File: src/rtl/multicycle_controller_pkg.sv
// Shared encodings for the MIPS-lite multi-cycle controller and its datapath:
// FSM states, one-hot instruction classes, opcode/func values and mux select codes.
package multicycle_controller_pkg;

    localparam int OP_W   = 6;
    localparam int FUNC_W = 6;

    typedef enum logic [3:0] {
        S_FETCH,
        S_DECODE,
        S_EXEC,
        S_ALU_WB,
        S_MEM_ADDR,
        S_MEM_ACC,
        S_MEM_WB,
        S_BRANCH,
        S_JUMP
    } state_e;

    // One-hot so the datapath can test a class with a single bit if it wants to
    typedef enum logic [8:0] {
        CLS_NONE = 9'h000,
        CLS_ADDU = 9'h001,
        CLS_SUBU = 9'h002,
        CLS_ORI  = 9'h004,
        CLS_LW   = 9'h008,
        CLS_SW   = 9'h010,
        CLS_BEQ  = 9'h020,
        CLS_LUI  = 9'h040,
        CLS_JAL  = 9'h080,
        CLS_JR   = 9'h100
    } iclass_e;

    localparam logic [OP_W-1:0] OP_RTYPE = 6'b000000;
    localparam logic [OP_W-1:0] OP_ORI   = 6'b001101;
    localparam logic [OP_W-1:0] OP_LW    = 6'b100011;
    localparam logic [OP_W-1:0] OP_SW    = 6'b101011;
    localparam logic [OP_W-1:0] OP_BEQ   = 6'b000100;
    localparam logic [OP_W-1:0] OP_LUI   = 6'b001111;
    localparam logic [OP_W-1:0] OP_JAL   = 6'b000011;

    localparam logic [FUNC_W-1:0] FUNC_ADDU = 6'b100001;
    localparam logic [FUNC_W-1:0] FUNC_SUBU = 6'b100011;
    localparam logic [FUNC_W-1:0] FUNC_JR   = 6'b001000;

    localparam logic [1:0] NPC_PC4    = 2'b00;
    localparam logic [1:0] NPC_BRANCH = 2'b01;
    localparam logic [1:0] NPC_JUMP   = 2'b10;

    localparam logic [1:0] NPCIMM_NONE  = 2'b00;
    localparam logic [1:0] NPCIMM_IMM26 = 2'b01;
    localparam logic [1:0] NPCIMM_GRF   = 2'b10;

    localparam logic [2:0] ALU_NONE = 3'b000;
    localparam logic [2:0] ALU_ADD  = 3'b001;
    localparam logic [2:0] ALU_SUB  = 3'b010;
    localparam logic [2:0] ALU_OR   = 3'b011;

    localparam logic [2:0] EXT_NONE     = 3'b000;
    localparam logic [2:0] EXT_ZERO     = 3'b001;
    localparam logic [2:0] EXT_SIGN     = 3'b010;
    localparam logic [2:0] EXT_SIGN_SH2 = 3'b011;
    localparam logic [2:0] EXT_LUI      = 3'b100;

    localparam logic ALUB_EXT = 1'b0;
    localparam logic ALUB_RT  = 1'b1;

    localparam logic [1:0] A3_RT = 2'b00;
    localparam logic [1:0] A3_RD = 2'b01;
    localparam logic [1:0] A3_RA = 2'b10;

    localparam logic [1:0] WD_ALU = 2'b00;
    localparam logic [1:0] WD_DM  = 2'b01;
    localparam logic [1:0] WD_EXT = 2'b10;
    localparam logic [1:0] WD_PC4 = 2'b11;

    function automatic logic isAluClass(iclass_e c);
        return (c == CLS_ADDU) || (c == CLS_SUBU) || (c == CLS_ORI) || (c == CLS_LUI);
    endfunction

    function automatic logic isMemClass(iclass_e c);
        return (c == CLS_LW) || (c == CLS_SW);
    endfunction

endpackage

File: src/rtl/multicycle_controller_if.sv
// Control bundle between the multi-cycle controller (master) and the datapath/memories (slave).
interface multicycle_controller_if #(
    parameter int CNT_W = 32
);
    import multicycle_controller_pkg::*;

    logic [OP_W-1:0]   opcode;
    logic [FUNC_W-1:0] func;
    logic              zero;
    logic              imem_ready;
    logic              dmem_ready;

    logic              imem_req;
    logic              dmem_req;
    logic              IRWE;
    logic              PCWE;
    logic              GRFWE;
    logic              DMWE;
    logic [1:0]        NPCOp;
    logic [1:0]        NPCIMM_MUXOp;
    logic [2:0]        ALUOp;
    logic [2:0]        EXTOp;
    logic              ALUB_MUXOp;
    logic [1:0]        GRFA3_MUXOp;
    logic [1:0]        GRFWD_MUXOp;
    logic              retire;
    logic              illegal;
    logic [CNT_W-1:0]  retired_cnt;

    modport master (
        input  opcode, func, zero, imem_ready, dmem_ready,
        output imem_req, dmem_req, IRWE, PCWE, GRFWE, DMWE,
               NPCOp, NPCIMM_MUXOp, ALUOp, EXTOp, ALUB_MUXOp,
               GRFA3_MUXOp, GRFWD_MUXOp, retire, illegal, retired_cnt
    );

    modport slave (
        output opcode, func, zero, imem_ready, dmem_ready,
        input  imem_req, dmem_req, IRWE, PCWE, GRFWE, DMWE,
               NPCOp, NPCIMM_MUXOp, ALUOp, EXTOp, ALUB_MUXOp,
               GRFA3_MUXOp, GRFWD_MUXOp, retire, illegal, retired_cnt
    );

endinterface

File: src/rtl/multicycle_controller_instr_class_decode.sv
// Combinational opcode/func to one-hot instruction class decoder; anything outside
// the MIPS-lite subset maps to CLS_NONE and raises the illegal flag.
module multicycle_controller_instr_class_decode
    import multicycle_controller_pkg::*;
(
    input  logic [OP_W-1:0]   opcode_i,
    input  logic [FUNC_W-1:0] func_i,
    output iclass_e           class_o,
    output logic              illegal_o
);

    always_comb begin
        class_o = CLS_NONE;
        case (opcode_i)
            OP_RTYPE: begin
                case (func_i)
                    FUNC_ADDU: class_o = CLS_ADDU;
                    FUNC_SUBU: class_o = CLS_SUBU;
                    FUNC_JR:   class_o = CLS_JR;
                    default:   class_o = CLS_NONE;
                endcase
            end
            OP_ORI:  class_o = CLS_ORI;
            OP_LW:   class_o = CLS_LW;
            OP_SW:   class_o = CLS_SW;
            OP_BEQ:  class_o = CLS_BEQ;
            OP_LUI:  class_o = CLS_LUI;
            OP_JAL:  class_o = CLS_JAL;
            default: class_o = CLS_NONE;
        endcase
    end

    assign illegal_o = (class_o == CLS_NONE);

endmodule

File: src/rtl/multicycle_controller.sv
// Multi-cycle MIPS-lite controller: sequences fetch/decode/execute/memory/writeback,
// drives datapath enables and selects, and counts retired instructions.
module multicycle_controller
    import multicycle_controller_pkg::*;
#(
    parameter int CNT_W = 32
) (
    input  logic                      clk,
    input  logic                      rst_n,
    multicycle_controller_if.master   ctrl_io
);

    state_e           state_q, state_d;
    iclass_e          cls_q, cls_d;
    iclass_e          decCls;
    logic             decIllegal;
    logic [CNT_W-1:0] retiredCnt_q, retiredCnt_d;

    logic       imemReq, dmemReq, irWe, pcWe, grfWe, dmWe;
    logic [1:0] npcOp, npcImmOp, grfA3Op, grfWdOp;
    logic [2:0] aluOp, extOp;
    logic       aluBOp, retire, illegal;

    multicycle_controller_instr_class_decode u_instr_class_decode (
        .opcode_i  (ctrl_io.opcode),
        .func_i    (ctrl_io.func),
        .class_o   (decCls),
        .illegal_o (decIllegal)
    );

    always_ff @(posedge clk or negedge rst_n) begin
        if (!rst_n) begin
            state_q      <= S_FETCH;
            cls_q        <= CLS_NONE;
            retiredCnt_q <= '0;
        end else begin
            state_q      <= state_d;
            cls_q        <= cls_d;
            retiredCnt_q <= retiredCnt_d;
        end
    end

    always_comb begin
        state_d  = state_q;
        cls_d    = cls_q;
        imemReq  = 1'b0;
        dmemReq  = 1'b0;
        irWe     = 1'b0;
        pcWe     = 1'b0;
        grfWe    = 1'b0;
        dmWe     = 1'b0;
        npcOp    = NPC_PC4;
        npcImmOp = NPCIMM_NONE;
        aluOp    = ALU_NONE;
        extOp    = EXT_NONE;
        aluBOp   = ALUB_EXT;
        grfA3Op  = A3_RT;
        grfWdOp  = WD_ALU;
        retire   = 1'b0;
        illegal  = 1'b0;

        case (state_q)
            S_FETCH: begin
                imemReq = 1'b1;
                if (ctrl_io.imem_ready) begin
                    irWe    = 1'b1;
                    state_d = S_DECODE;
                end
            end
            S_DECODE: begin
                cls_d = decCls;
                // An undefined instruction is skipped: PC advances but nothing retires
                if (decIllegal) begin
                    illegal = 1'b1;
                    pcWe    = 1'b1;
                    npcOp   = NPC_PC4;
                    state_d = S_FETCH;
                end else if (isAluClass(decCls)) begin
                    state_d = S_EXEC;
                end else if (isMemClass(decCls)) begin
                    state_d = S_MEM_ADDR;
                end else if (decCls == CLS_BEQ) begin
                    state_d = S_BRANCH;
                end else begin
                    state_d = S_JUMP;
                end
            end
            S_EXEC: begin
                state_d = S_ALU_WB;
            end
            S_ALU_WB: begin
                grfWe   = 1'b1;
                pcWe    = 1'b1;
                npcOp   = NPC_PC4;
                grfA3Op = ((cls_q == CLS_ADDU) || (cls_q == CLS_SUBU)) ? A3_RD : A3_RT;
                grfWdOp = (cls_q == CLS_LUI) ? WD_EXT : WD_ALU;
                retire  = 1'b1;
                state_d = S_FETCH;
            end
            S_MEM_ADDR: begin
                state_d = S_MEM_ACC;
            end
            S_MEM_ACC: begin
                dmemReq = 1'b1;
                dmWe    = (cls_q == CLS_SW);
                if (ctrl_io.dmem_ready) begin
                    if (cls_q == CLS_LW) begin
                        state_d = S_MEM_WB;
                    end else begin
                        pcWe    = 1'b1;
                        retire  = 1'b1;
                        state_d = S_FETCH;
                    end
                end
            end
            S_MEM_WB: begin
                grfWe   = 1'b1;
                grfA3Op = A3_RT;
                grfWdOp = WD_DM;
                pcWe    = 1'b1;
                retire  = 1'b1;
                state_d = S_FETCH;
            end
            S_BRANCH: begin
                aluOp   = ALU_SUB;
                aluBOp  = ALUB_RT;
                extOp   = EXT_SIGN_SH2;
                pcWe    = 1'b1;
                npcOp   = ctrl_io.zero ? NPC_BRANCH : NPC_PC4;
                retire  = 1'b1;
                state_d = S_FETCH;
            end
            S_JUMP: begin
                pcWe     = 1'b1;
                npcOp    = NPC_JUMP;
                npcImmOp = (cls_q == CLS_JAL) ? NPCIMM_IMM26 : NPCIMM_GRF;
                if (cls_q == CLS_JAL) begin
                    grfWe   = 1'b1;
                    grfA3Op = A3_RA;
                    grfWdOp = WD_PC4;
                end
                retire  = 1'b1;
                state_d = S_FETCH;
            end
            default: begin
                state_d = S_FETCH;
            end
        endcase

        // ALU/EXT controls set up in EXEC are held through ALU_WB so the result stays stable
        if ((state_q == S_EXEC) || (state_q == S_ALU_WB)) begin
            case (cls_q)
                CLS_ADDU: begin
                    aluOp  = ALU_ADD;
                    aluBOp = ALUB_RT;
                end
                CLS_SUBU: begin
                    aluOp  = ALU_SUB;
                    aluBOp = ALUB_RT;
                end
                CLS_ORI: begin
                    aluOp  = ALU_OR;
                    extOp  = EXT_ZERO;
                    aluBOp = ALUB_EXT;
                end
                CLS_LUI: begin
                    extOp = EXT_LUI;
                end
                default: begin
                    aluOp = ALU_NONE;
                end
            endcase
        end

        if ((state_q == S_MEM_ADDR) || (state_q == S_MEM_ACC)) begin
            aluOp  = ALU_ADD;
            extOp  = EXT_SIGN;
            aluBOp = ALUB_EXT;
        end
    end

    assign retiredCnt_d = retire ? (retiredCnt_q + CNT_W'(1)) : retiredCnt_q;

    // Outputs are forced low while reset is held, even though the state register already reads FETCH
    assign ctrl_io.imem_req     = rst_n & imemReq;
    assign ctrl_io.dmem_req     = rst_n & dmemReq;
    assign ctrl_io.IRWE         = rst_n & irWe;
    assign ctrl_io.PCWE         = rst_n & pcWe;
    assign ctrl_io.GRFWE        = rst_n & grfWe;
    assign ctrl_io.DMWE         = rst_n & dmWe;
    assign ctrl_io.NPCOp        = rst_n ? npcOp    : 2'b00;
    assign ctrl_io.NPCIMM_MUXOp = rst_n ? npcImmOp : 2'b00;
    assign ctrl_io.ALUOp        = rst_n ? aluOp    : 3'b000;
    assign ctrl_io.EXTOp        = rst_n ? extOp    : 3'b000;
    assign ctrl_io.ALUB_MUXOp   = rst_n & aluBOp;
    assign ctrl_io.GRFA3_MUXOp  = rst_n ? grfA3Op  : 2'b00;
    assign ctrl_io.GRFWD_MUXOp  = rst_n ? grfWdOp  : 2'b00;
    assign ctrl_io.retire       = rst_n & retire;
    assign ctrl_io.illegal      = rst_n & illegal;
    assign ctrl_io.retired_cnt  = retiredCnt_q;

endmodule

File: src/flat_wrapper.sv
// flat-port wrapper written by rule: the top's interface ports become plain ports
module multicycle_controller_flat import multicycle_controller_pkg::*;
#(
    parameter int CNT_W = 32
)
  (clk, rst_n, ctrl_io_opcode, ctrl_io_func, ctrl_io_zero, ctrl_io_imem_ready, ctrl_io_dmem_ready, ctrl_io_imem_req, ctrl_io_dmem_req, ctrl_io_IRWE, ctrl_io_PCWE, ctrl_io_GRFWE, ctrl_io_DMWE, ctrl_io_NPCOp, ctrl_io_NPCIMM_MUXOp, ctrl_io_ALUOp, ctrl_io_EXTOp, ctrl_io_ALUB_MUXOp, ctrl_io_GRFA3_MUXOp, ctrl_io_GRFWD_MUXOp, ctrl_io_retire, ctrl_io_illegal, ctrl_io_retired_cnt);
  multicycle_controller_if #(.CNT_W(CNT_W)) ctrl_io_i ();
  input  logic clk;
  input  logic rst_n;
  input wire logic [$bits(ctrl_io_i.opcode)-1:0] ctrl_io_opcode;
  input wire logic [$bits(ctrl_io_i.func)-1:0] ctrl_io_func;
  input wire logic [$bits(ctrl_io_i.zero)-1:0] ctrl_io_zero;
  input wire logic [$bits(ctrl_io_i.imem_ready)-1:0] ctrl_io_imem_ready;
  input wire logic [$bits(ctrl_io_i.dmem_ready)-1:0] ctrl_io_dmem_ready;
  output wire logic [$bits(ctrl_io_i.imem_req)-1:0] ctrl_io_imem_req;
  output wire logic [$bits(ctrl_io_i.dmem_req)-1:0] ctrl_io_dmem_req;
  output wire logic [$bits(ctrl_io_i.IRWE)-1:0] ctrl_io_IRWE;
  output wire logic [$bits(ctrl_io_i.PCWE)-1:0] ctrl_io_PCWE;
  output wire logic [$bits(ctrl_io_i.GRFWE)-1:0] ctrl_io_GRFWE;
  output wire logic [$bits(ctrl_io_i.DMWE)-1:0] ctrl_io_DMWE;
  output wire logic [$bits(ctrl_io_i.NPCOp)-1:0] ctrl_io_NPCOp;
  output wire logic [$bits(ctrl_io_i.NPCIMM_MUXOp)-1:0] ctrl_io_NPCIMM_MUXOp;
  output wire logic [$bits(ctrl_io_i.ALUOp)-1:0] ctrl_io_ALUOp;
  output wire logic [$bits(ctrl_io_i.EXTOp)-1:0] ctrl_io_EXTOp;
  output wire logic [$bits(ctrl_io_i.ALUB_MUXOp)-1:0] ctrl_io_ALUB_MUXOp;
  output wire logic [$bits(ctrl_io_i.GRFA3_MUXOp)-1:0] ctrl_io_GRFA3_MUXOp;
  output wire logic [$bits(ctrl_io_i.GRFWD_MUXOp)-1:0] ctrl_io_GRFWD_MUXOp;
  output wire logic [$bits(ctrl_io_i.retire)-1:0] ctrl_io_retire;
  output wire logic [$bits(ctrl_io_i.illegal)-1:0] ctrl_io_illegal;
  output wire logic [$bits(ctrl_io_i.retired_cnt)-1:0] ctrl_io_retired_cnt;
  assign ctrl_io_i.opcode = ctrl_io_opcode;
  assign ctrl_io_i.func = ctrl_io_func;
  assign ctrl_io_i.zero = ctrl_io_zero;
  assign ctrl_io_i.imem_ready = ctrl_io_imem_ready;
  assign ctrl_io_i.dmem_ready = ctrl_io_dmem_ready;
  assign ctrl_io_imem_req = ctrl_io_i.imem_req;
  assign ctrl_io_dmem_req = ctrl_io_i.dmem_req;
  assign ctrl_io_IRWE = ctrl_io_i.IRWE;
  assign ctrl_io_PCWE = ctrl_io_i.PCWE;
  assign ctrl_io_GRFWE = ctrl_io_i.GRFWE;
  assign ctrl_io_DMWE = ctrl_io_i.DMWE;
  assign ctrl_io_NPCOp = ctrl_io_i.NPCOp;
  assign ctrl_io_NPCIMM_MUXOp = ctrl_io_i.NPCIMM_MUXOp;
  assign ctrl_io_ALUOp = ctrl_io_i.ALUOp;
  assign ctrl_io_EXTOp = ctrl_io_i.EXTOp;
  assign ctrl_io_ALUB_MUXOp = ctrl_io_i.ALUB_MUXOp;
  assign ctrl_io_GRFA3_MUXOp = ctrl_io_i.GRFA3_MUXOp;
  assign ctrl_io_GRFWD_MUXOp = ctrl_io_i.GRFWD_MUXOp;
  assign ctrl_io_retire = ctrl_io_i.retire;
  assign ctrl_io_illegal = ctrl_io_i.illegal;
  assign ctrl_io_retired_cnt = ctrl_io_i.retired_cnt;
  multicycle_controller #(.CNT_W(CNT_W)) u_core (.clk(clk), .rst_n(rst_n), .ctrl_io(ctrl_io_i));
endmodule
File: config.mk
export PLATFORM = asap7
export DESIGN_NAME = multicycle_controller_flat
export DESIGN_NICKNAME = d
export VERILOG_FILES = /design/src/rtl/multicycle_controller_pkg.sv /design/src/rtl/multicycle_controller_if.sv /design/src/rtl/multicycle_controller_instr_class_decode.sv /design/src/rtl/multicycle_controller.sv /design/src/flat_wrapper.sv
export SDC_FILE = /design/constraint.sdc
export NUM_CORES = 1
export LEC_CHECK = 0
export ABC_AREA = 1
export CORE_ASPECT_RATIO = 1.25
export CORE_MARGIN = 1
export CORE_UTILIZATION = 55
export CORNER = WC
export DETAILED_ROUTE_END_ITERATION = 10
export DONT_BUFFER_PORTS = 1
export GPL_TIMING_DRIVEN = 0
export PLACE_DENSITY = 0.76
export SYNTH_ARGS = -nofsm -noshare
export SYNTH_HDL_FRONTEND = slang
export SYNTH_HIERARCHICAL = 1
export SYNTH_MINIMUM_KEEP_SIZE = 0
export SYNTH_SLANG_ARGS = --single-unit
export TNS_END_PERCENT = 30
File: constraint.sdc
# times in ps, capacitances in fF
create_clock -name clk -period 1360 [get_ports clk]
set_input_delay 68 -clock clk [delete_from_list [all_inputs] [get_ports clk]]
set_output_delay 68 -clock clk [all_outputs]
set_load 2 [all_outputs]
==> results.ini, run 1 <==
[synthesis]
synth_cell_types = 35
ys_top_cells_by_area = DFFASRHQNx1 32%, NOR2x1 11%, NAND2x1 6.8%, INVx1 6.4%, XOR2x2 5.1%
synth_top_area_share_pct = 31.7
yosysTopAreaCell = DFFASRHQNx1
synth-adder-area-share_pct = 0
syn-cell-area_um2 = 53.9
synth-simple-area-share_pct = 44.6
synth_xor_area_share_pct = 5.71
ys.warnings.count = 34
ys_seq_area_share_pct = 31.7
avgSynthCellArea_um2 = 0.124
ys_ff_latch = 45
synth_compound_area_share_pct = 9.28
syn_inst = 436
synth_comb_area_leader = simple AND/OR/NAND/NOR gates

[timing]
skew_ps = 5.43
slew_headroom_pct = 64.3
hold_violations = 0
fin_crit_ps = 562
fin_setup_tns_ps = 0
max_freq_ghz = 1.78
grt_setup_unrepaired = no
maxSlewViolCount = 0
tightest_slew_ps = 114
fin_crit_sh_pct = 41.3
setup_violations = 0

[critical_path]
critical_path.max_fanout = 6
crit_chain = NAND2x2 -> INVx1 -> AND3x1 -> INVx1 -> OR3x1 -> AO21x1 -> NAND2x1
end_kind = primary output
crit_top_cell = INVx1
crit_path_max_incr_delay_ps = 135
startpoint_type = register
cp_num_buf_inv = 2
cp.required_ps = 1292
arrival_ps = 494
crit_type = reg -> out
slowest_stage = DFFASRHQNx1
cp_top_family = simple AND/OR/NAND/NOR gates

[clock_network]
cts_setup_buffers = 0
cts.sinks = 45
clkSlewWorstSetupHoldPaths_ps = 39
cts_tree = done
cts-root-buf = BUFx4
clkLatencyLatePin_ps = 83
cts_buffer_depth = 2
numCtsBuffers = 5
htree_levels = 2

[route]
route.detailed.wl_per_inst_um = 1.67
drt-initial-drc-count = 49
drc_errors = 0
wirelength_um = 953
post_drt_via_cell_ratio = 6.15
vias = 3508
ant_nets = 0
dr.pass1.iters = 3

[power_and_ir_drop]
power.density_nw_per_um2 = 1100
p_leak_nw = 656
ir_drop_uv = 459

[placed_design]
port_buffers = 0
dp_cells = 560
gp_congestion = 0.557
hpwl_um = 795

[global_route]
grt_pass1_wl_um = 1560
grtUsageTotal_pct = 8.53
grt_overflow_total = 0
grt_pass1_vias = 3490
grt_start_max_net_pins = 46

[floorplanning]
core.rowCount = 40
die_area_um2 = 142
start_util_pct = 56.7
ios = 72
design.core.area_um2 = 95.1
die_w_um = 10.9
die_h_um = 13.1

[final_layout]
num-nets-final = 506
diodes = 0
area_delta_synth_final_pct = 10.1
final_cell_mix = 79 x INVx1, 66 x NOR2x1, 45 x DFFASRHQNx1, 45 x TIEHIx1, 42 x NAND2x1
drive_above_1_share_pct = 21.4
mostFrequentLayoutCell = INVx1
fin_cells = 570

[run]
maxCapViolCount = 0

[hold_path]
min_path_type = in -> async

[outcome]
status = finished clean

[per-stage QoR]
stage / setup WS [ps] / hold slack (ps) / utilization (%) / total power, mW / cell area, um^2
2_1_floorplan: 900 / 39.8 / - / 0.0434 / 55.8
3_3_place_gp: 875 / 40.9 / 61.2 / 0.0451 / 58.1
3_5_place_dp: 872 / 40.7 / 61.2 / 0.0453 / 58.1
4_1_cts: 797 / 7.67 / 62.4 / 0.0657 / 59.4
5_1_grt: 778 / 9.87 / 62.4 / 0.0678 / 59.4
6_report: 798 / 11.4 / 62.4 / 0.0652 / 59.4
[logic make-up (layout without fill, tap and decap cells)]
kind of cell | Yosys count | in the layout
flip-flops | 45 | 45
other | 2 | 46
buffers and inverters | 93 | 103
AO/OA/AOI/OAI | 48 | 48
XOR/XNOR | 19 | 19
AND/OR/NAND/NOR | 229 | 229
[sequential cells by signal (all words and copies together) (netlist names)]
register / cells
u_core/cls_q: 9
u_core/ctrl_io.retired_cnt: 32
u_core/state_q: 4
[cells in the mapped netlist]
| cell type | instances |
|---|---|
| OAI21x1 | 9 |
| AND2x2 | 24 |
| XOR2x2 | 17 |
| NAND3x2 | 1 |
| OAI22x1 | 1 |
| BUFx2 | 4 |
| AND5x1 | 3 |
| OR4x1 | 1 |
| INVx2 | 8 |
| NAND3x1 | 13 |
| BUFx6f | 1 |
| NOR3x2 | 3 |
| AND4x1 | 2 |
| OA21x2 | 3 |
| DFFASRHQNx1 | 45 |
| OR5x1 | 1 |
| NAND2x1 | 42 |
| NAND2x2 | 12 |
| TIEHIx1 | 1 |
| OR3x1 | 12 |
| AOI21x1 | 11 |
| XOR2x1 | 2 |
| OR2x2 | 4 |
| BUFx12f | 1 |
| OA211x2 | 1 |
| AND2x4 | 1 |
| AND3x1 | 23 |
| TIELOx1 | 1 |
| OA22x2 | 1 |
| NOR2x1 | 66 |
| INVx1 | 79 |
| NOR2x2 | 14 |
| AO32x1 | 1 |
| AO21x1 | 21 |
| NOR3x1 | 7 |
[metal layers]
| metal | global-route usage (%) | wire [um] | vias up |
|---|---|---|---|
| M1 | - | - | 1395 |
| M2 | 13.8 | 274 | 1899 |
| M3 | 20.8 | 531 | 168 |
| M4 | 4.07 | 102 | 46 |
| M5 | 2.48 | 45 | 0 |
| M6 | 0 | 0 | 0 |
| M7 | 0 | 0 | - |
[path summary, 6_finish.rpt]
kind                                                      startpoint                                    endpoint  slack (ps)  cells past startpoint
max                                    u_core/state_q[3]$_DFFE_PN0P_                          ctrl_io_ALUB_MUXOp         798                      7
min                                                            rst_n               u_core/state_q[3]$_DFFE_PN0P_          11                      2
max reg2reg                            u_core/state_q[2]$_DFFE_PN0P_  u_core/ctrl_io.retired_cnt[26]$_DFFE_PN0P_         866                     10
min reg2reg                u_core/ctrl_io.retired_cnt[2]$_DFFE_PN0P_   u_core/ctrl_io.retired_cnt[2]$_DFFE_PN0P_          90                      1
max in group asynchronous                                      rst_n   u_core/ctrl_io.retired_cnt[1]$_DFFE_PN0P_        1306                      2
min in group clk                                  ctrl_io_dmem_ready               u_core/state_q[2]$_DFFE_PN0P_          31                      4
[report_power, final]
group | internal, mW | switching (mW)
registers | 0.0222 | 0.00143
clock network | 0.00993 | 0.0100
logic | 0.00719 | 0.0138
[cell type report]
| class | count | area, um^2 |
|---|---|---|
| Clock buffer | 7 | 0.889 |
| Multi-Input combinational cell | 296 | 32.1 |
| Inverter | 87 | 3.92 |
| Clock inverter | 1 | 0.102 |
| Sequential cell | 45 | 17.1 |
| Timing Repair Buffer | 2 | 0.219 |
| Tie cell | 46 | 2.01 |
| Buffer | 6 | 0.700 |
| Fill cell | 554 | 35.7 |
| Tap cell | 80 | 2.33 |
[what timing repair did]
action | 4_1_cts | 5_1_grt
hold buffers | 2 | 0
hold endpoints to repair | 45 | 0
setup endpoints to repair | 0 | 0
Power figures use the tool's default switching activity.
==> run 2, diff against run 1 <==
--- a/config.mk
+++ b/config.mk
@@ -13,7 +13,7 @@
 export DETAILED_ROUTE_END_ITERATION = 10
 export DONT_BUFFER_PORTS = 1
 export GPL_TIMING_DRIVEN = 0
-export PLACE_DENSITY = 0.76
+export PLACE_DENSITY = 0.79
 export SYNTH_ARGS = -nofsm -noshare
 export SYNTH_HDL_FRONTEND = slang
 export SYNTH_HIERARCHICAL = 1
==> constraint.sdc (replaced) <==
# times in ps, capacitances in fF
create_clock -name clk -period 460 [get_ports clk]
set_input_delay 23 -clock clk [delete_from_list [all_inputs] [get_ports clk]]
set_output_delay 23 -clock clk [all_outputs]
set_load 2 [all_outputs]
==> run 2 against run 1 <==
Critical path depth unchanged. Sequential cell count did not move. Setup slack worse by 820 ps. Via count up 4.4%. The flow now finishes with violations (setup timing). Clock skew increased by 0.36 ps.
==> results.ini, run 2 (synthesis results as in run 1) <==
[outcome]
status = finished with violations  ; was finished clean
violations = setup timing

[route]
dr.pass1.iters = 4  ; was 3
drt-initial-drc-count = 58  ; was 49
wirelength_um = 1030  ; was 953 um
ant_nets = 0  ; unchanged
vias = 3662  ; was 3508
drc_errors = 0  ; unchanged
post_drt_via_cell_ratio = 6.10  ; was 6.15
route.detailed.wl_per_inst_um = 1.72  ; was 1.67 um

[final_layout]
fin_area_um2 = 63.4  ; was 59.4 um^2
largest_reg_flops = 32  ; unchanged
diodes = 0  ; unchanged
area_delta_synth_final_pct = 17.6  ; was 10.1%
num-nets-final = 536  ; was 506
final_cell_mix = 74 x INVx1, 62 x NOR2x1, 45 x DFFASRHQNx1, 45 x TIEHIx1, 38 x NAND2x1  ; was 79 x INVx1, 66 x NOR2x1, 45 x DFFASRHQNx1, 45 x TIEHIx1, 42 x NAND2x1
fin_cells = 600  ; was 570
num-fill-cells = 498  ; was 554
final_util_pct = 66.6  ; was 62.4%
mostFrequentLayoutCell = INVx1  ; unchanged
drive_above_1_share_pct = 29.0  ; was 21.4%

[placed_design]
port_buffers = 0  ; unchanged
dp_slack_ps = -26.6  ; was 872 ps
place_area_um2 = 58.2  ; was 58.1 um^2
hpwl_um = 816  ; was 795 um
dp_cells = 560  ; unchanged
gp_congestion = 0.549  ; was 0.557

[clock_network]
htree_levels = 2  ; unchanged
clkSlewWorstSetupHoldPaths_ps = 37  ; was 39 ps
cts.sinks = 45  ; unchanged
numCtsBuffers = 5  ; unchanged
cts-root-buf = BUFx4  ; unchanged
cts_buffer_depth = 2  ; unchanged
clkLatencyLatePin_ps = 82  ; was 83 ps
cts_tree = done  ; unchanged

[hold_path]
min_path_type = in -> reg  ; was in -> async
hold_depth = 5

[global_route]
grt_start_max_net_pins = 46  ; unchanged
grt_pass1_wl_um = 1700  ; was 1560 um
grtUsageTotal_pct = 9.22  ; was 8.53%
grt_overflow_total = 0  ; unchanged
grt_pass1_vias = 3701  ; was 3490

[timing]
tightest_slew_ps = 121  ; was 114 ps
fin_crit_sh_pct = 106
setup_ws_ps = -25.5  ; was 798 ps
slew_headroom_pct = 62.1  ; was 64.3%
skew_ps = 5.79  ; was 5.43 ps
setup_violations = 26  ; was 0
hold_violations = 0  ; unchanged
grt_setup_unrepaired = yes  ; was no
fin_setup_tns_ps = -332  ; was 0 ps
fin_crit_ps = 485
maxSlewViolCount = 0  ; unchanged
max_freq_ghz = 2.06
finalHoldWorstSlack_ps = 2.64  ; was 11.4 ps

[floorplanning]
die_h_um = 13.1  ; unchanged
design.core.area_um2 = 95.1  ; unchanged
die_w_um = 10.9  ; unchanged
ios = 72  ; unchanged
start_util_pct = 56.7  ; unchanged
core.rowCount = 40  ; unchanged
die_area_um2 = 142  ; unchanged

[critical_path]
cp.required_ps = 437  ; was 1292 ps
crit_end = ctrl_io_ALUB_MUXOp  ; unchanged
arrival_ps = 462  ; was 494 ps
cp-startpoint = u_core/state_q[2]$_DFFE_PN0P_  ; was u_core/state_q[3]$_DFFE_PN0P_
r2r_cells = 11  ; was 10
r2r-start = u_core/state_q[2]$_DFFE_PN0P_  ; unchanged
crit_type = reg -> out  ; unchanged
startpoint_type = register  ; unchanged
r2r_slack_ps = -24  ; was 866 ps
r2r-end = u_core/ctrl_io.retired_cnt[24]$_DFFE_PN0P_  ; was u_core/ctrl_io.retired_cnt[26]$_DFFE_PN0P_
critical_path.max_fanout = 5  ; was 6
end_kind = primary output  ; unchanged

[run]
maxCapViolCount = 0  ; unchanged

[power_and_ir_drop]
ir_drop_uv = 1310  ; was 459 uV
p_leak_nw = 760  ; was 656 nW
power.density_nw_per_um2 = 3170  ; was 1100 nW/um^2
power.total_mw = 0.201  ; was 0.0652 mW

==> run 2: cell count changes in the layout (fill, tap and decap cells not counted), moves of 5 or more <==
cell    delta
BUFx6f     +6
INVx1      -5
BUFx2     +20
INVx2      +5
==> run 2: worst max-delay path, stage by stage, from the launching register on <==
cell         delay (ps)
DFFASRHQNx1         128
NAND2x2              38
INVx2                19
AND3x1               46
INVx2                18
OR3x1                48
AO21x1               44
NAND2x1              37
==> run 2: cell type report <==
type / instances / area [um^2] / share of cell area [%]
Multi-Input combinational cell: 296 / 33.1 / 52.2
Sequential cell: 45 / 17.1 / 26.9
Inverter: 87 / 3.99 / 6.31
Timing Repair Buffer: 32 / 3.03 / 4.79
Tap cell: 80 / 2.33 / 3.68
Tie cell: 46 / 2.01 / 3.18
Clock buffer: 8 / 1.06 / 1.68
Buffer: 6 / 0.773 / 1.22
==> run 2: what timing repair did <==
action                                 4_1_cts  5_1_grt
hold buffers                                13        0
setup buffers                               13        6
setup endpoints to repair                   30       35
pin swaps                                   16        7
endpoints found under the hold margin       53        0
==> run 2: how the worst min path moves through the flow <==
stage,from,endpoint,slack (ps)
6_report,ctrl_io_opcode[0],u_core/cls_q[2]$_DFFE_PN0P_,3
4_1_cts,ctrl_io_opcode[5],u_core/cls_q[6]$_DFFE_PN0P_,1
3_3_place_gp,rst_n,u_core/ctrl_io.retired_cnt[31]$_DFFE_PN0P_,-4
2_1_floorplan,rst_n,u_core/cls_q[0]$_DFFE_PN0P_,-5
5_1_grt,ctrl_io_opcode[1],u_core/cls_q[6]$_DFFE_PN0P_,2
3_5_place_dp,rst_n,u_core/ctrl_io.retired_cnt[30]$_DFFE_PN0P_,-4
==> run 2: metal layers <==
metal	GRT usage, %	up-vias	wire, um	part of all wire (%)
M1	-	1454	-	-
M2	15.4	1995	298	29
M3	22.2	170	585	57
M4	4.09	43	97	9.4
M5	2.86	0	53	5.1
M6	0	0	0	0
M7	0	-	0	0
==> run 2: power breakdown <==
part / leakage (nW) / switching, mW / internal (mW) / total (mW)
combinational: 643 / 0.0437 / 0.0249 / 0.0692
clock: 19.1 / 0.0283 / 0.0339 / 0.0622
sequential: 97.8 / 0.00398 / 0.0656 / 0.0697
total: 760 / 0.0759 / 0.124 / 0.201
==> run 3, diff against run 2 <==
--- a/config.mk
+++ b/config.mk
@@ -7,13 +7,13 @@
 export LEC_CHECK = 0
 export ABC_AREA = 1
 export CORE_ASPECT_RATIO = 1.25
-export CORE_MARGIN = 1
-export CORE_UTILIZATION = 55
+export CORE_MARGIN = 3
+export CORE_UTILIZATION = 64
 export CORNER = WC
 export DETAILED_ROUTE_END_ITERATION = 10
 export DONT_BUFFER_PORTS = 1
 export GPL_TIMING_DRIVEN = 0
-export PLACE_DENSITY = 0.79
+export PLACE_DENSITY = 0.85
 export SYNTH_ARGS = -nofsm -noshare
 export SYNTH_HDL_FRONTEND = slang
 export SYNTH_HIERARCHICAL = 1
==> constraint.sdc (replaced) <==
# times in ps, capacitances in fF
create_clock -name clk -period 510 [get_ports clk]
set_input_delay 25.5 -clock clk [delete_from_list [all_inputs] [get_ports clk]]
set_output_delay 25.5 -clock clk [all_outputs]
set_load 2 [all_outputs]
==> run 3 against run 2 <==
The flow now finishes without violations. Clock skew rose by 3.3 ps. Total power is 18% lower. Core utilization is 9.3 points higher. Count of clock-buffer cells in the layout decreased by 2. First-iteration DRC count grew 21%. Sequential cell count unchanged. Largest cell class unchanged.
==> results.ini, run 3 (synthesis results as in run 1) <==
[global_route]
grt_overflow_total = 0  ; unchanged
grt_start_max_net_pins = 46  ; unchanged
grt_pass1_wl_um = 1750  ; was 1700 um
grt_pass1_vias = 3630  ; was 3701
grtUsageTotal_pct = 5.93  ; was 9.22%

[run]
maxCapViolCount = 0  ; unchanged

[hold_path]
hold_start = ctrl_io_dmem_ready  ; was ctrl_io_opcode[0]
holdPathEnd = u_core/state_q[0]$_DFFE_PN0P_  ; was u_core/cls_q[2]$_DFFE_PN0P_
hold_depth = 4  ; was 5
min_path_type = in -> reg  ; unchanged

[route]
ant_nets = 0  ; unchanged
dr.pass1.iters = 4  ; unchanged
wirelength_m2_um = 329  ; was 298 um
wl_m4_um = 120  ; was 97 um
drt-initial-drc-count = 70  ; was 58
routed-wl-m3_um = 645  ; was 585 um
drc_errors = 0  ; unchanged
route.detailed.wl_per_inst_um = 1.93  ; was 1.72 um
vias = 3721  ; was 3662
post_drt_via_cell_ratio = 6.24  ; was 6.10
wirelength_um = 1150  ; was 1030 um

[power_and_ir_drop]
netSwitchingPower_mw = 0.0691  ; was 0.0759 mW
p_leak_nw = 713  ; was 760 nW
ir_drop_uv = 959  ; was 1310 uV
power.share.clock_pct = 24.9  ; was 30.9%
p_int_mw = 0.0955  ; was 0.124 mW
swShare_pct = 41.8  ; was 37.8%
power.density_nw_per_um2 = 2670  ; was 3170 nW/um^2
power_frac_seq_pct = 37.9  ; was 34.7%
power.total_mw = 0.165  ; was 0.201 mW
pwr-share-comb_pct = 37.2  ; was 34.4%

[critical_path]
arrival_ps = 560  ; was 462 ps
r2r_slack_ps = 9  ; was -24 ps
r2r-end = u_core/ctrl_io.retired_cnt[26]$_DFFE_PN0P_  ; was u_core/ctrl_io.retired_cnt[24]$_DFFE_PN0P_
critical_path.max_fanout = 8  ; was 5
r2r-start = u_core/state_q[2]$_DFFE_PN0P_  ; unchanged
r2r_cells = 10  ; was 11
cp.required_ps = 569  ; was 437 ps
end_kind = register  ; was primary output
crit_type = reg -> reg  ; was reg -> out
startpoint_type = register  ; unchanged

[clock_network]
cts-root-buf = BUFx2  ; was BUFx4
numCtsBuffers = 5  ; unchanged
htree_levels = 2  ; unchanged
cts.sinks = 45  ; unchanged
cts_buffer_depth = 2  ; unchanged
clkSlewWorstSetupHoldPaths_ps = 63  ; was 37 ps
cts_tree = done  ; unchanged
clkLatencyLatePin_ps = 85  ; was 82 ps

[floorplanning]
die_area_um2 = 231  ; was 142 um^2
die_w_um = 14.2  ; was 10.9 um
core.rowCount = 37  ; was 40
design.core.area_um2 = 81.5  ; was 95.1 um^2
die_h_um = 16.3  ; was 13.1 um
ios = 72  ; unchanged
start_util_pct = 66.2  ; was 56.7%

[timing]
fin_crit_sh_pct = 98.3
fin_crit_ps = 501
max_freq_ghz = 1.99
slew_headroom_pct = 65.9  ; was 62.1%
maxSlewViolCount = 0  ; unchanged
setup_violations = 0  ; was 26
grt_setup_unrepaired = yes  ; unchanged
tightest_slew_ps = 109  ; was 121 ps
skew_ps = 9.06  ; was 5.79 ps
hold_violations = 0  ; unchanged

[final_layout]
final_cell_mix = 77 x INVx1, 63 x NOR2x1, 45 x DFFASRHQNx1, 45 x TIEHIx1, 42 x NAND2x1  ; was 74 x INVx1, 62 x NOR2x1, 45 x DFFASRHQNx1, 45 x TIEHIx1, 38 x NAND2x1
mostFrequentLayoutCell = INVx1  ; unchanged
largest_reg_flops = 32  ; unchanged
diodes = 0  ; unchanged
drive_above_1_share_pct = 27.6  ; was 29.0%
area_delta_synth_final_pct = 14.9  ; was 17.6%
fin_cells = 596  ; was 600
num-nets-final = 538  ; was 536

[placed_design]
dp_cells = 554  ; was 560
port_buffers = 0  ; unchanged
gp_congestion = 0.572  ; was 0.549
hpwl_um = 941  ; was 816 um

[outcome]
status = finished clean  ; was finished with violations

run 3: changes by cell type in the layout (fill, tap and decap cells not counted), moves of 2 or more:
| cell | delta |
|---|---|
| BUFx6f | -2 |
| AND2x2 | +2 |
| NAND2x1 | +4 |
| BUFx2 | +11 |
| INVx2 | -3 |
| BUFx4 | -5 |
| NAND2x2 | -4 |
| AND2x4 | -2 |
| INVx1 | +3 |
run 3: worst max path at each step:
| stage | startpoint | end | slack (ps) | depth (start not counted) |
|---|---|---|---|---|
| floorplan | u_core/state_q[2]$_DFFE_PN0P_ | u_core/ctrl_io.retired_cnt[26]$_DFFE_PN0P_ | 50 | 10 |
| global placement | u_core/state_q[2]$_DFFE_PN0P_ | u_core/ctrl_io.retired_cnt[26]$_DFFE_PN0P_ | 16 | 10 |
| detailed placement | u_core/state_q[2]$_DFFE_PN0P_ | u_core/ctrl_io.retired_cnt[26]$_DFFE_PN0P_ | 11 | 10 |
| CTS | u_core/state_q[2]$_DFFE_PN0P_ | ctrl_io_ALUB_MUXOp | 3 | 7 |
| global route | u_core/state_q[2]$_DFFE_PN0P_ | ctrl_io_PCWE | -5 | 8 |
| finish | u_core/state_q[2]$_DFFE_PN0P_ | u_core/ctrl_io.retired_cnt[26]$_DFFE_PN0P_ | 9 | 10 |
run 3: cell type report:
type                       count  area [um^2]
inverter                      87         3.95
clock inverter                 2        0.160
multi-input combinational    296         32.4
clock buffer                   6        0.539
sequential                    45         17.1
fill                         450         19.6
tap                           74         2.16
buffer                         6        0.700
timing repair buffer          34         2.87
tie                           46         2.01
run 3: timing repair:
action                                  CTS  global route
hold endpoints to repair                 53             3
endpoints found under the setup margin   10            11
pin swaps                                 2             5
setup buffers                             5             3
hold buffers                             21             5
cloned                                    0             0
run 3: worst max-delay path, stage by stage (launching register included):
cell         delay [ps]
DFFASRHQNx1         133
INVx2                35
NOR2x1               29
NAND2x2              36
AND2x4               38
NAND2x2              16
NOR2x2               52
NOR2x2               44
NAND2x1              38
NOR2x1               31
NOR2x2               18
run 3: power groups by stage:
stage	Combinational [mW]	Sequential (mW)	Clock, mW
6_report	0.0615	0.0626	0.0412
5_1_grt	0.0648	0.0629	0.0442
4_1_cts	0.0601	0.0626	0.0415
3_5_place_dp	0.0553	0.0648	0
3_3_place_gp	0.0547	0.0648	0
2_1_floorplan	0.0502	0.0645	0
run 3: per-layer routing:
metal,up-vias,global-route usage [%],share of wire (%)
M6,0,0,0
M2,2014,9.51,29
M1,1457,-,-
M7,-,0,0
M3,195,14.1,56
M5,0,2.00,4.9
M4,55,2.86,10
run 3: stage by stage:
step / hold WS [ps] / instance area, um^2 / util [%] / setup WS [ps] / TNS [ps]
after floorplan: -2.75 / 55.8 / - / 49.9 / 0
after global routing: 2.02 / 61.9 / 76.0 / -5.31 / -9.21
after detailed placement: -0.484 / 58.0 / 71.2 / 11.4 / 0
after CTS: 0.408 / 60.9 / 74.7 / 2.78 / 0
after global placement: -0.218 / 58.0 / 71.2 / 16.1 / 0
final: 6.86 / 61.9 / 76.0 / 8.51 / 0
